**src/rtl/shift_add_mult.sv**
```systemverilog
// Sequential shift-and-add multiplier. One partial-product step per cycle,
// with signed operands handled as magnitudes plus a sign fix-up at the end.
module shift_add_mult #(
  parameter int WIDTH = 6
) (
  input  logic                 clk,
  input  logic                 reset,
  input  logic                 load,
  input  logic                 signed_mode,
  input  logic [WIDTH-1:0]     a,
  input  logic [WIDTH-1:0]     b,
  output logic [2*WIDTH-1:0]   product,
  output logic                 busy,
  output logic                 done,
  output logic [1:0]           dbg_state
);

  localparam int CW = (WIDTH > 2) ? $clog2(WIDTH) : 1;
  localparam logic [CW-1:0] LAST = CW'(WIDTH - 1);

  typedef enum logic [1:0] {
    IDLE = 2'd0,
    RUN  = 2'd1,
    DONE = 2'd2
  } state_t;

  state_t              state_q, state_d;
  logic [2*WIDTH-1:0]  mcand_q;
  logic [2*WIDTH-1:0]  acc_q;
  logic [2*WIDTH-1:0]  acc_sum;
  logic [WIDTH-1:0]    mplier_q;
  logic [WIDTH-1:0]    a_mag;
  logic [WIDTH-1:0]    b_mag;
  logic [CW-1:0]       cnt_q;
  logic                neg_q;
  logic                accept;
  logic                last;

  // Handshake: load is sampled only in IDLE or DONE (busy=0); while busy=1 it
  // is ignored. done is a single-cycle pulse with product valid alongside it.
  always_comb begin
    state_d = state_q;
    accept  = 1'b0;
    last    = 1'b0;
    case (state_q)
      IDLE: begin
        if (load) begin
          state_d = RUN;
          accept  = 1'b1;
        end
      end
      RUN: begin
        if (cnt_q == LAST) begin
          state_d = DONE;
          last    = 1'b1;
        end
      end
      DONE: begin
        if (load) begin
          state_d = RUN;
          accept  = 1'b1;
        end else begin
          state_d = IDLE;
        end
      end
      default: state_d = IDLE;
    endcase
  end

  // The most negative operand's magnitude still fits as a WIDTH-bit unsigned.
  assign a_mag = (signed_mode && a[WIDTH-1]) ? -a : a;
  assign b_mag = (signed_mode && b[WIDTH-1]) ? -b : b;

  assign acc_sum   = mplier_q[0] ? (acc_q + mcand_q) : acc_q;
  assign busy      = (state_q == RUN);
  assign done      = (state_q == DONE);
  assign dbg_state = state_q;

  always_ff @(posedge clk) begin
    if (!reset) begin
      state_q  <= IDLE;
      mcand_q  <= '0;
      mplier_q <= '0;
      acc_q    <= '0;
      cnt_q    <= '0;
      neg_q    <= 1'b0;
      product  <= '0;
    end else begin
      state_q <= state_d;
      if (accept) begin
        mcand_q  <= {{WIDTH{1'b0}}, a_mag};
        mplier_q <= b_mag;
        acc_q    <= '0;
        cnt_q    <= '0;
        neg_q    <= signed_mode & (a[WIDTH-1] ^ b[WIDTH-1]);
      end else if (state_q == RUN) begin
        acc_q    <= acc_sum;
        mcand_q  <= mcand_q << 1;
        mplier_q <= mplier_q >> 1;
        cnt_q    <= cnt_q + CW'(1);
        // Negating a zero magnitude yields zero, so no sign artefact appears.
        if (last) begin
          product <= neg_q ? -acc_sum : acc_sum;
        end
      end
    end
  end

endmodule

```
**config.mk**
```make
export PLATFORM = ihp-sg13g2
export DESIGN_NAME = shift_add_mult
export DESIGN_NICKNAME = d
export VERILOG_FILES = /design/src/rtl/shift_add_mult.sv
export SDC_FILE = /design/constraint.sdc
export NUM_CORES = 1
export LEC_CHECK = 0
export BUFFER_PORTS_ARGS = -buffer_cell sg13g2_buf_4
export CORE_UTILIZATION = 45
export DETAILED_ROUTE_END_ITERATION = 10
export PLACE_DENSITY = 0.73
export REMOVE_ABC_BUFFERS = 1
export SLEW_MARGIN = 20
export SYNTH_ARGS = -nofsm -noshare
export SYNTH_HDL_FRONTEND = slang
export SYNTH_SLANG_ARGS = --single-unit
```
**constraint.sdc**
```tcl
create_clock -name clk -period 6.1 [get_ports clk]
set_clock_uncertainty 0.2 [all_clocks]
set_input_delay 1.22 -clock clk [delete_from_list [all_inputs] [get_ports clk]]
set_output_delay 1.22 -clock clk [all_outputs]
set_load 0.02 [all_outputs]
```
After elaboration in Yosys (flattened, before gate mapping) --
Cells that the tools add are included.
Operators by class: multiplexer cells 16, equal/unequal tests 5, reduce and logical (&&, ||, !) cells 8, add/sub/neg operators 5, bitwise logic cells 4, shift-type cells 0, $lt $le $gt $ge 0, $mul 0, div/mod/pow operators 0
Operator list (count):
- 6-bit two-way mux | 6
- 12-bit two-way mux | 2
- 12-bit adder | 1
- 12-bit negator | 1
- 6-bit negator | 2
- 2-bit one-hot mux with 3 select lines | 1
- 1-bit two-way mux | 5
- 2-bit two-way mux | 2
- 2-bit OR reduction | 2
- 3-bit by 1-bit adder with 3-bit output (second input constant) | 1
- 3-bit == test (second input constant) | 1
- 3-bit AND reduction | 1
- 2-bit by 1-bit == test with 1-bit output (second input constant) | 1
- 2-bit == test (second input constant) | 1
- 1-bit logical AND | 2
- 2-bit logical NOT | 1
- 2-bit by 1-bit inequality test with 1-bit output (second input constant) | 1
- 2-bit inequality test (second input constant) | 1
- 1-bit NOT | 2
- 2-bit AND reduction | 1
- 2-bit nonzero test | 1
- 1-bit bitwise AND | 1
- 1-bit XOR | 1
Storage, ports and cells: logic and storage cells 46, memory bits (read-only) 0, bits in latches 0, memories 0, flip-flop bits (word level) 48, bits of input ports 16, output and inout port bits 16, memory bits (writable) 0

Longest topological paths before layout --
Gate-level depths: netlist (run 1).
word-level depth 5, gate-level depth with buffers 13, gate-level depth less buffers 11

Least setup slack after synthesis (run 1) --
Ideal clock, no wire load.
path type register -> output, start point reg state_q[0] (netlist: dbg_state[0]), end point out busy, cell stages (with the launch flop) 6, buffers on the path 3, setup slack 3773 ps, required time 4680 ps, arrival 907 ps, cells stage by stage dfrbpq_1 -> nand2b_1 -> buf_1 -> inv_1 -> buf_1 -> buf_1
On the way: longest elaborated chain between the ends 1
RTL lines:
- start: declaration | RTL line 27 | state_t state_q, state_d;
- start signal: assignment | RTL line 89 | state_q <= state_d;
- 2-bit by 1-bit == test with 1-bit output | RTL line 75 | assign busy = (state_q == RUN);
- end: declaration | RTL line 13 | output logic busy,
No other way between the ends.

Worst setup path in the final report (run 1) --
start point reg mcand_q[1], end point reg product[10]
On the way: longest elaborated chain between the ends 4
RTL lines:
- start: declaration | RTL line 28 | logic [2*WIDTH-1:0] mcand_q;
- start signal: assignment | RTL line 91 | mcand_q <= {{WIDTH{1'b0}}, a_mag};
- start signal: assignment | RTL line 98 | mcand_q <= mcand_q << 1;
- 12-bit adder (*) | RTL line 74 | assign acc_sum = mplier_q[0] ? (acc_q + mcand_q) : acc_q;
- 12-bit two-way mux (*) | RTL line 74
- 12-bit negator | RTL line 103 | product <= neg_q ? -acc_sum : acc_sum;
- 12-bit two-way mux (*) | RTL line 103
- end signal: assignment | RTL line 103
- end: declaration | RTL line 12 | output logic [2*WIDTH-1:0] product,
Every way passes the cells marked *; elsewhere a longest branch is shown, timed or not. A chain may end at the register's enable or synchronous reset.

==> results of run 1 <==
## worst register-to-register path, stage delays in order (launching register included)
cell	delay, ns
dfrbpq_1	0.21
buf_1	0.16
inv_1	0.10
a21o_1	0.16
a221oi_1	0.43
nor4_2	0.18
nor4_1	0.27
or4_1	0.20
nor3_1	0.05
nor4_1	0.20
or2_1	0.16
xnor2_1	0.10
a21o_1	0.11
## synth_stat cells (11+ instances only)
cell and count:
nor3_1 16, nand3_1 21, nor2b_1 16, dfrbpq_1 48, xor2_1 17, inv_1 17, nor4_1 11, a21oi_1 49
nor2_1 55, nand2b_1 12, nand2_1 76, buf_1 34, xnor2_1 24, o21ai_1 29
## final cells by class
class / instances / share of cell area (%)
sequential: 48 / 31.9
clock buffer: 9 / 1.77
inverter: 17 / 1.26
timing repair buffer: 63 / 9.27
tie: 48 / 4.73
multi-input combinational: 388 / 51.0
## sequential cells by signal, summed over array words and instances, names as in the netlist
name,flops
acc_q,12
mcand_q,12
product,12
mplier_q,6
cnt_q,3
dbg_state,2
neg_q,1
## cells by family after synthesis
family                    synth area share (%)
other                                    0.109
AOI/OAI and AO/OA                         14.1
buffers and inverters                     8.07
xor gates and xnor gates                  8.95
muxes                                     1.39
and+or+nand+nor                           32.0
DFF                                       35.4
## per-layer routing
| metal | share of wire [%] | GRT usage [%] | vias to the layer above |
|---|---|---|---|
| Metal1 | - | - | 1817 |
| Metal2 | 53 | 18.2 | 1515 |
| Metal3 | 42 | 10.5 | 126 |
| Metal4 | 5.5 | 0.130 | 6 |
| Metal5 | 0.31 | 0 | - |
## final timing paths
path,slack (ns),cells past startpoint,start,endpoint
worst max-delay path,3.46,12,mcand_q[1]$_SDFFE_PN0P_,product[10]$_SDFFE_PN0P_
worst min-delay path,0.10,2,mplier_q[1]$_SDFFE_PN0P_,mplier_q[0]$_SDFFE_PN0P_
worst max register to register,3.46,12,mcand_q[1]$_SDFFE_PN0P_,product[10]$_SDFFE_PN0P_
worst min register to register,0.10,2,mplier_q[1]$_SDFFE_PN0P_,mplier_q[0]$_SDFFE_PN0P_
## metrics by stage
step | cells | power [uW] | cell area, um2
detailed placement | 564 | 512 | 7230
global placement | 564 | 510 | 7230
finish | 573 | 631 | 7360
CTS | 573 | 637 | 7360
global route | 573 | 657 | 7360
floorplan | 501 | 486 | 6550
## power by group through the flow
| stage | clock (uW) | sequential (uW) | combinational (uW) |
|---|---|---|---|
| floorplan | 0 | 448 | 37.9 |
| global placement | 0 | 446 | 64.4 |
| detailed placement | 0 | 446 | 66.1 |
| CTS | 130 | 440 | 66.5 |
| global route | 142 | 440 | 75.3 |
| finish | 124 | 440 | 66.8 |
## placed cells by master (no fill, tap or decap), types with 3 or more instances in the layout
cell | synthesis | final
nor3_1 | 16 | 16
or2_1 | 4 | 4
xor2_1 | 17 | 17
o21ai_1 | 29 | 29
mux2_1 | 4 | 4
buf_1 | 34 | 32
nand2b_1 | 12 | 12
nor4_1 | 11 | 11
nand4_1 | 9 | 9
or4_1 | 3 | 3
nor2b_1 | 16 | 16
a22oi_1 | 4 | 4
buf_4 | 2 | 40
inv_1 | 17 | 17
and2_1 | 9 | 9
tiehi | 1 | 48
a221oi_1 | 6 | 6
a21o_1 | 8 | 8
nand2_1 | 76 | 76
xnor2_1 | 24 | 24
nand3b_1 | 6 | 6
dfrbpq_1 | 48 | 48
nand3_1 | 21 | 21
nor4_2 | 3 | 3
a21oi_1 | 49 | 49
nor2_1 | 55 | 55
==> results.md, run 1 <==
* Tapcell Cnt at 0
* Post-synth top area share at a little over a third
* Largest cells by area after synthesis: dfrbpq_1 35%, nand2_1 8.3%, a21oi_1 6.7%, nor2_1 6.0%, xnor2_1 5.2%
* Overall routing resource usage at about 7.0%
* Crit path capture type: flop
* CP Max Fanout at 8
* DIE WIDTH at 157 um
* Metal4 WL post-DR at 662 um
* Final core utilization at 51.9%
* Die height at around 160 um
* Routed length on Metal2 at about 6400 um
* Number of remaining DRC errors at 0
* Slew @ Worst Pin at 0.469 ns
* Pre-CTS WS at between 3 and 4 ns
* Hold WC Path Type: reg2reg
* Crit path max-delay family: simple AND/OR/NAND/NOR gates
* Peak supply drop at roughly 1.3 mV
* Worst-path cell chain: buf_1 > inv_1 > a21o_1 > a221oi_1 > nor4_2 > nor4_1 > or4_1 > nor3_1 > nor4_1 > or2_1 > xnor2_1 > a21o_1
* Later-pin clock latency in the skew report at around 0.24 ns
* Pleak at between 0.4 and 0.5 uW
* RSZ-0062 raised after global routing: false
* Final hold violation count at 0
* Final Max Tran Viols at 0
* Routed WL at 12100 um
* Flop pwr share at about 70%
* Final period util at between 40% and 50%
* Setup bufs post-CTS at 0
* Clk slew on worst S/H paths at 0.06 ns
* Synth Register Bits at 48
* Pint at slightly above 500 uW
* Diodes inserted at 0
* CP required at 6.03 ns
* DR vias at between 3000 and 4000
* Post-Synthesis Cell Area at approximately 6700 um2
* Total length of routed Metal3 wires at 5020 um
* Root Buffer: buf_4
* Synth warn at 1
* Final hold slack at between 0.1 and 0.15 ns
* Post-DP HPWL at around 9700 um
* Synth-to-layout area growth at 10.7%
* CTS tree: built
* Gate power share at a little over a tenth
* Max-slew headroom at 81.3%
* Nets at around 590
* CTS buffer count at 9
* Port buffer count at 31
* Worst-case clock buffer depth at 2
* Post-route minimum period at around 2.6 ns
* Via density at ~6.0
* Area leader, netlist: dfrbpq_1
* Resize count post-CTS at 0
* Fill cells at 857
* Register area share after synthesis at roughly 35%
* PD cells at about 86 nW/um2
* I/O pin cnt at 32
* Primary FF master, synth: dfrbpq_1
* Total grt overflow at 0
* Fraction of layout cells with a size suffix above 1 at 8.03%
* Drt wl/cell at 21.1 um
* Status: completed
* Mapped Cells at 499
* CP bufs+invs at 2
* Reg area at between 2000 and 2500 um2
* Slowest cell delay on critical path at around 0.43 ns
* CP max stage cell: a221oi_1
* Starting Density at approximately 47%
* Rows at 31
* Core area at approximately 14000 um2
* Worst setup margin at ~3.5 ns
* GP Congestion at about 0.50
* Clock Power Share at about a fifth
* Worst setup SP type: flop
* Crit Path Class: reg2reg
* Largest net degree at the start of global routing at 9
* Synth Area per Inst at about 13 um2
* Max-cap viol count at 0
* Post-route setup TNS at 0 ns
* Number of global-route vias before repair at roughly 3400
* Antenna Nets Post-Route at 0
* Multi-input gate area in the final layout at 3760 um2
* Max-fanout violation count at 0
* Worst EP arrival at approximately 2.6 ns
* Fmax at 379 MHz
* Die outline area at about 25000 um2
* Net Switching at 117 uW
* Switch share at a little under a fifth
* Drt first pass iters at 4
* # H-tree levels at 3
* Clk sinks at 48
* Distinct cells, synth at 34
* Final setup violation count at 0
* First-pass GRT wire length at approximately 20000 um
* Hold_buf cts at 0
* Initial antenna violation count at 0
* DRT iter0 DRCs at 230
Power figures use the tool's default switching activity.
==> run 2, diff against run 1 <==
Settings changed: ABC_AREA set to 1, PLACE_DENSITY 0.73 to 0.74.
Clock period 6.1 ns to 2.7 ns, I/O delays scaled along.
==> results.md, run 2 <==
* Commonest cells in the synthesized netlist: 74 x nand2_1, 51 x o21ai_1, 48 x dfrbpq_1
* Port buffer count at 31 (unchanged)
* Post-Synthesis Cell Area at 5500 um2 (-17%)
* Pre-CTS WS at 0.603 ns (-2.89 ns)
* CTS buffer count at 9 (unchanged)
* Worst setup margin at 0.573 ns (-2.89 ns)
* Fill cells at 682 (-20%)
* Register area share after synthesis at 42.7% (+7.4 points)
* Largest cells by area after synthesis: dfrbpq_1 43%, nand2_1 9.8%, o21ai_1 8.4%, a21oi_1 7.7%, inv_1 4.5%
* WHS Endpoint: mplier_q[5]$_SDFFE_PN0P_
* Starting Density at 47.3% (+0.39 points)
* Final Max Tran Viols at 0 (unchanged)
* CP dominant cell by count: nand2_2
* CP bufs+invs at 0 (-2)
* Worst EP arrival at 2.04 ns (-0.53 ns)
* Clk slew on worst S/H paths at 0.04 ns (-0.02 ns)
* RSZ-0062 raised after global routing: false
* Fraction of layout cells with a size suffix above 1 at 13.6% (+5.6 points)
* Worst-path cell chain: nand2_2 > o21ai_1 > nand2_2 > nand2_2 > a21oi_1 > a22oi_1 > nand2_2 > nor2_2 > nor2b_2 > nor2b_2 > nand2_2 > nand2_2 > nand2_2 > nor2_2 > nand2_1 > nand2_1 > nand2_2 > nand2_2 > a21oi_2
* Top flop regs: acc_q x12, mcand_q x12, product x12
* Setup bufs post-CTS at 0 (unchanged)
* Slew @ Worst Pin at 0.343 ns (-0.126 ns)
* Post-route minimum period at 2.13 ns (-0.512 ns)
* Die height at 146 um (-7.0%)
* DRT iter0 DRCs at 216 (-6.1%)
* Hold WC Path Type: reg2reg
* Slowest cell delay on critical path at 0.22 ns (-0.21 ns)
* FF-to-FF Start: mcand_q[0]$_SDFFE_PN0P_
* Synth Area per Inst at 13.5 um2 (+1.5%)
* Post-synth top area share at 42.7% (+7.4 points)
* Commonest non-fill, non-tap cell in the layout: nand2_1
* Drt wl/cell at 19.2 um (-9.0%)
* Final setup violation count at 0 (unchanged)
* Synth warn at 1 (unchanged)
* CTS tree: built
* DR vias at 2746 (-21%)
* Hold_buf cts at 0 (unchanged)
* Nets at 517 (-13%)
* Die outline area at 21200 um2 (-14%)
* Net Switching at 337 uW (+190%)
* Worst r2r path cells at 19 (+7)
* Final hold violation count at 0 (unchanged)
* # H-tree levels at 3 (unchanged)
* Via density at 5.50 (-9.0%)
* Worst setup SP type: flop
* I/O pin cnt at 32 (unchanged)
* Initial antenna violation count at 0 (unchanged)
* Rows at 28 (-9.7%)
* Area leader, netlist: dfrbpq_1
* Hold Startpoint: mplier_q[5]$_SDFFE_PN0P_
* Max-slew headroom at 86.3% (+5.0 points)
* Distinct cells, synth at 27 (-21%)
* Worst setup path start: mcand_q[0]$_SDFFE_PN0P_
* CP required at 2.61 ns (-3.42 ns)
* Tapcell Cnt at 0 (unchanged)
* WHS Path Cells at 2 (unchanged)
* Pleak at 0.351 uW (-22%)
* Gate power share at 16.8% (+6.2 points)
* Total power at 1570 uW (+150%)
* Final period util at 78.8% (+36 points)
* Post-route cell area at 6420 um2 (-13%)
* Routed WL at 9570 um (-21%)
* Drt first pass iters at 4 (unchanged)
* Antenna Nets Post-Route at 0 (unchanged)
* Placed cell count at 490 (-13%)
* Flop pwr share at 65.8% (-3.9 points)
* Most frequent cells in the layout: 74 x nand2_1, 51 x o21ai_1, 48 x dfrbpq_1, 48 x tiehi, 47 x a21oi_1
* Mapped Cells at 407 (-18%)
* Number of remaining DRC errors at 0 (unchanged)
* Largest net degree at the start of global routing at 9 (unchanged)
* Finished Layout Cells at 499 (-13%)
* Number of global-route vias before repair at 2713 (-20%)
* Fmax at 470 MHz (+24%)
* Later-pin clock latency in the skew report at 0.23 ns (about the same)
* Reg2reg setup slack at 0.57 ns (-2.89 ns)
* PD cells at 245 nW/um2 (+190%)
* Pint at 1240 uW (+140%)
* DIE WIDTH at 146 um (-7.0%)
* Peak supply drop at 2.46 mV (+88%)
* Root Buffer: buf_4
* Post-route setup TNS at 0 ns (unchanged)
* GP Congestion at 0.496 (-0.24%)
* Core area at 11600 um2 (-18%)
* Overall routing resource usage at 6.52% (-0.47 points)
* Max-cap viol count at 0 (unchanged)
* CP Max Fanout at 4 (-4)
* Crit Path Class: reg2reg
* Clk sinks at 48 (unchanged)
* FF-to-FF End: product[11]$_SDFFE_PN0P_
* First-pass GRT wire length at 15800 um (-21%)
* Crit path capture type: flop
* Post-DP HPWL at 7710 um (-21%)
* Synth Register Bits at 48 (unchanged)
* CP max stage cell: dfrbpq_1
* Crit path max-delay family: simple AND/OR/NAND/NOR gates
* Most common cell in the netlist: nand2_1
* Worst-case clock buffer depth at 2 (unchanged)
* Switch share at 21.4% (+2.8 points)
* Diodes inserted at 0 (unchanged)
* Resize count post-CTS at 0 (unchanged)
* Clock Power Share at 17.4% (-2.3 points)
* Synth-to-layout area growth at 16.7%
* Max-fanout violation count at 0 (unchanged)
* Primary FF master, synth: dfrbpq_1
* Status: completed
* Total grt overflow at 0 (unchanged)
* Dpl cell area at 6290 um2 (-13%)
[run 2: cell types whose count changed after synthesis, sizes merged, moves of 7 or more]
cell,delta
xnor2,-7
nor4,-14
nor2b,-12
nor2,-33
and2,-9
inv,+31
buf,-29
nor3,-13
nand4,-8
o21ai,+22
xor2,-10
nand2,+18
[run 2: how the worst max path moves through the flow]
stage                                           to  slack [ns]  cells after the start
after floorplan              cnt_q[2]$_SDFFE_PP0P_        0.33                      7
after global placement    product[11]$_SDFFE_PN0P_        0.62                     18
after detailed placement  product[11]$_SDFFE_PN0P_        0.60                     19
after CTS                 product[11]$_SDFFE_PN0P_        0.59                     18
after global routing      product[11]$_SDFFE_PN0P_        0.38                     19
final                     product[11]$_SDFFE_PN0P_        0.57                     19
[run 2: area by class of cell]
cell class | count | area, um2 | share of cell area [%]
tie | 48 | 348 | 5.42
clock buffer | 9 | 131 | 2.03
inverter | 48 | 265 | 4.12
sequential | 48 | 2350 | 36.6
timing repair buffer | 52 | 602 | 9.38
multi-input combinational | 294 | 2730 | 42.4
[run 2: kinds of logic after synthesis]
kind of cell	share of synthesized area [%]
simple gates	24.3
compound gates	18.9
buf+inv	7.65
flops	42.7
xor+xnor	6.33
other cells	0.132
[run 2: power groups by stage]
stage / sequential [uW] / combinational [uW] / clock [uW]
after floorplan: 1040 / 188 / 0
after detailed placement: 1050 / 260 / 0
after CTS: 1030 / 262 / 286
final: 1030 / 264 / 274
after global placement: 1050 / 257 / 0
after global routing: 1040 / 297 / 316
[run 2: tightest hold or removal path, stage by stage, from the launching register on]
cell and delay (ns):
dfrbpq_1 0.18, nand2_1 0.04, a21oi_1 0.05
[run 2: stage by stage]
step / hold WS, ns / util (%)
2_1_floorplan: 0.0756 / -
3_3_place_gp: 0.0911 / 54.1
3_5_place_dp: 0.0975 / 54.1
4_1_cts: 0.110 / 55.2
5_1_grt: 0.127 / 55.2
6_report: 0.106 / 55.2
[run 2: per-layer routing]
layer	wire length (um)	global-route usage (%)	vias up	share of wire, %
Metal1	-	-	1500	-
Metal2	4910	16.1	1178	51
Metal3	4210	10.6	68	44
Metal4	451	0.0217	0	4.7
Metal5	0	0	-	0
==> run 3, diff against run 2 <==
Clock period 2.7 ns to 2 ns, I/O delays scaled along.
==> results.md, run 3 (synthesized netlist as in run 2, its figures left out) <==
* Number of global-route vias before repair at 2848 (+5.0%)
* Max-cap viol count at 0 (unchanged)
* Root Buffer: buf_4
* Post-DP HPWL at 8030 um (+4.2%)
* DR vias at 2928 (+6.6%)
* Pleak at 0.327 uW (-6.7%)
* Diodes inserted at 0 (unchanged)
* Peak supply drop at 3.13 mV (+28%)
* Worst setup SP type: flop
* Crit path capture type: flop
* Final hold violation count at 0 (unchanged)
* Largest net degree at the start of global routing at 9 (unchanged)
* Initial antenna violation count at 0 (unchanged)
* Port buffer count at 31 (unchanged)
* Failing checks: setup timing
* Max-fanout violation count at 0 (unchanged)
* Slew @ Worst Pin at 0.357 ns (+0.0143 ns)
* DIE WIDTH at 146 um (unchanged)
* Tapcell Cnt at 0 (unchanged)
* Worst-case clock buffer depth at 2 (unchanged)
* Fmax at 489 MHz (+4.0%)
* Top flop regs: acc_q x12, mcand_q x12, product x12
* Most frequent cells in the layout: 65 x nand2_1, 57 x buf_1, 51 x o21ai_1
* CP Max Fanout at 2 (-2)
* Commonest non-fill, non-tap cell in the layout: nand2_1
* Placed cell count at 502 (+2.4%)
* Crit Path Class: reg2reg
* Core area at 11600 um2 (unchanged)
* Clk slew on worst S/H paths at 0.05 ns (about the same)
* Synth-to-layout area growth at 22.9%
* CTS buffer count at 9 (unchanged)
* Die outline area at 21200 um2 (unchanged)
* Post-route minimum period at 2.05 ns (-0.0814 ns)
* CTS tree: built
* Die height at 146 um (unchanged)
* Total grt overflow at 0 (unchanged)
* GP Congestion at 0.493 (-0.60%)
* Multi-input gate area in the final layout at 2780 um2 (+2.0%)
* Routed WL at 10500 um (+10%)
* Starting Density at 47.3% (unchanged)
* Hold_buf cts at 0 (unchanged)
* Fraction of layout cells with a size suffix above 1 at 16.4% (+2.8 points)
* Fill cells at 695 (+1.9%)
* RSZ-0062 raised after global routing: true
* Final core utilization at 58.1% (+2.9 points)
* Final setup violation count at 1 (+1)
* Max-slew headroom at 85.8% (-0.57 points)
* Reg area at 2360 um2 (+0.23%)
* Later-pin clock latency in the skew report at 0.23 ns (about the same)
* Overall routing resource usage at 6.80% (+0.27 points)
* Clk sinks at 48 (unchanged)
* Status: finished with violations
* Worst EP arrival at 1.95 ns (-0.09 ns)
* CP required at 1.91 ns (-0.70 ns)
* Via density at 5.45 (-0.92%)
* Number of remaining DRC errors at 0 (unchanged)
* # H-tree levels at 3 (unchanged)
* Final period util at 102% (+23 points)
* I/O pin cnt at 32 (unchanged)
* First-pass GRT wire length at 16800 um (+6.2%)
* Nets at 555 (+7.4%)
* Antenna Nets Post-Route at 0 (unchanged)
* Worst setup margin at -0.0453 ns (-0.619 ns)
* DRT iter0 DRCs at 220 (+1.9%)
* PD cells at 320 nW/um2 (+31%)
* Drt wl/cell at 19.6 um (+2.2%)
* Finished Layout Cells at 537 (+7.6%)
* Drt first pass iters at 4 (unchanged)
* Hold WC Path Type: reg2reg
* Rows at 28 (unchanged)
* Final Max Tran Viols at 0 (unchanged)
## run 3: final cells by class
cell class | count | share of cell area [%]
Timing Repair Buffer | 90 | 13.0
Sequential cell | 48 | 34.8
Inverter | 48 | 3.94
Clock buffer | 9 | 1.93
Multi-Input combinational cell | 294 | 41.1
Tie cell | 48 | 5.15
## run 3: timing repair
| item | CTS | global route |
|---|---|---|
| gates resized for setup | 4 | 16 |
| setup endpoints to repair | 2 | 6 |
| pin swaps | 7 | 18 |
| setup buffers | 9 | 19 |
## run 3: final timing paths
kind / from / to / slack [ns] / cells after the start
worst max-delay path: acc_q[0]$_SDFFE_PP0P_ / product[11]$_SDFFE_PN0P_ / -0.05 / 20
worst min-delay path: mplier_q[1]$_SDFFE_PN0P_ / mplier_q[0]$_SDFFE_PN0P_ / 0.11 / 2
worst max register to register: acc_q[0]$_SDFFE_PP0P_ / product[11]$_SDFFE_PN0P_ / -0.05 / 20
worst min register to register: mplier_q[1]$_SDFFE_PN0P_ / mplier_q[0]$_SDFFE_PN0P_ / 0.11 / 2
## run 3: where the power goes
group / switching, uW / total [uW] / internal, uW
Clock: 203 / 369 / 166
Sequential: 27.3 / 1390 / 1370
Combinational: 243 / 405 / 162
## run 3: worst max-delay path: stages (launching register included)
cell,delay (ns)
dfrbpq_2,0.20
nand2_2,0.05
o21ai_1,0.15
buf_1,0.13
a21oi_1,0.07
o21ai_1,0.05
o21ai_1,0.10
nor2_2,0.10
nand2_2,0.07
nor2_2,0.07
nor2b_2,0.11
nor2b_2,0.12
nand2_2,0.06
nand2_2,0.05
nand2_2,0.06
nor2_2,0.09
nand2_2,0.06
nand2_2,0.04
nand2_2,0.05
nand2_2,0.04
a21oi_2,0.05
## run 3: per-stage QoR
stage	area, um2	setup WS (ns)	setup TNS [ns]	hold slack (ns)	total power, uW
floorplan	5690	-0.365	-3.48	0.0756	1660
global placement	6380	0.0117	0	0.0920	1770
detailed placement	6380	-0.0802	-0.103	0.101	1770
CTS	6590	0.000312	0	0.114	2150
global route	6760	-0.163	-0.556	0.128	2270
finish	6760	-0.0453	-0.0453	0.110	2170
## run 3: layer usage
metal / routed length, um / share of wire, % / vias up / global-route usage, %
Metal4: 638 / 6.1 / 0 / 0.174
Metal1: - / - / 1570 / -
Metal3: 4130 / 39 / 97 / 9.69
Metal2: 5760 / 55 / 1261 / 18.4
Metal5: 0 / 0 / - / 0
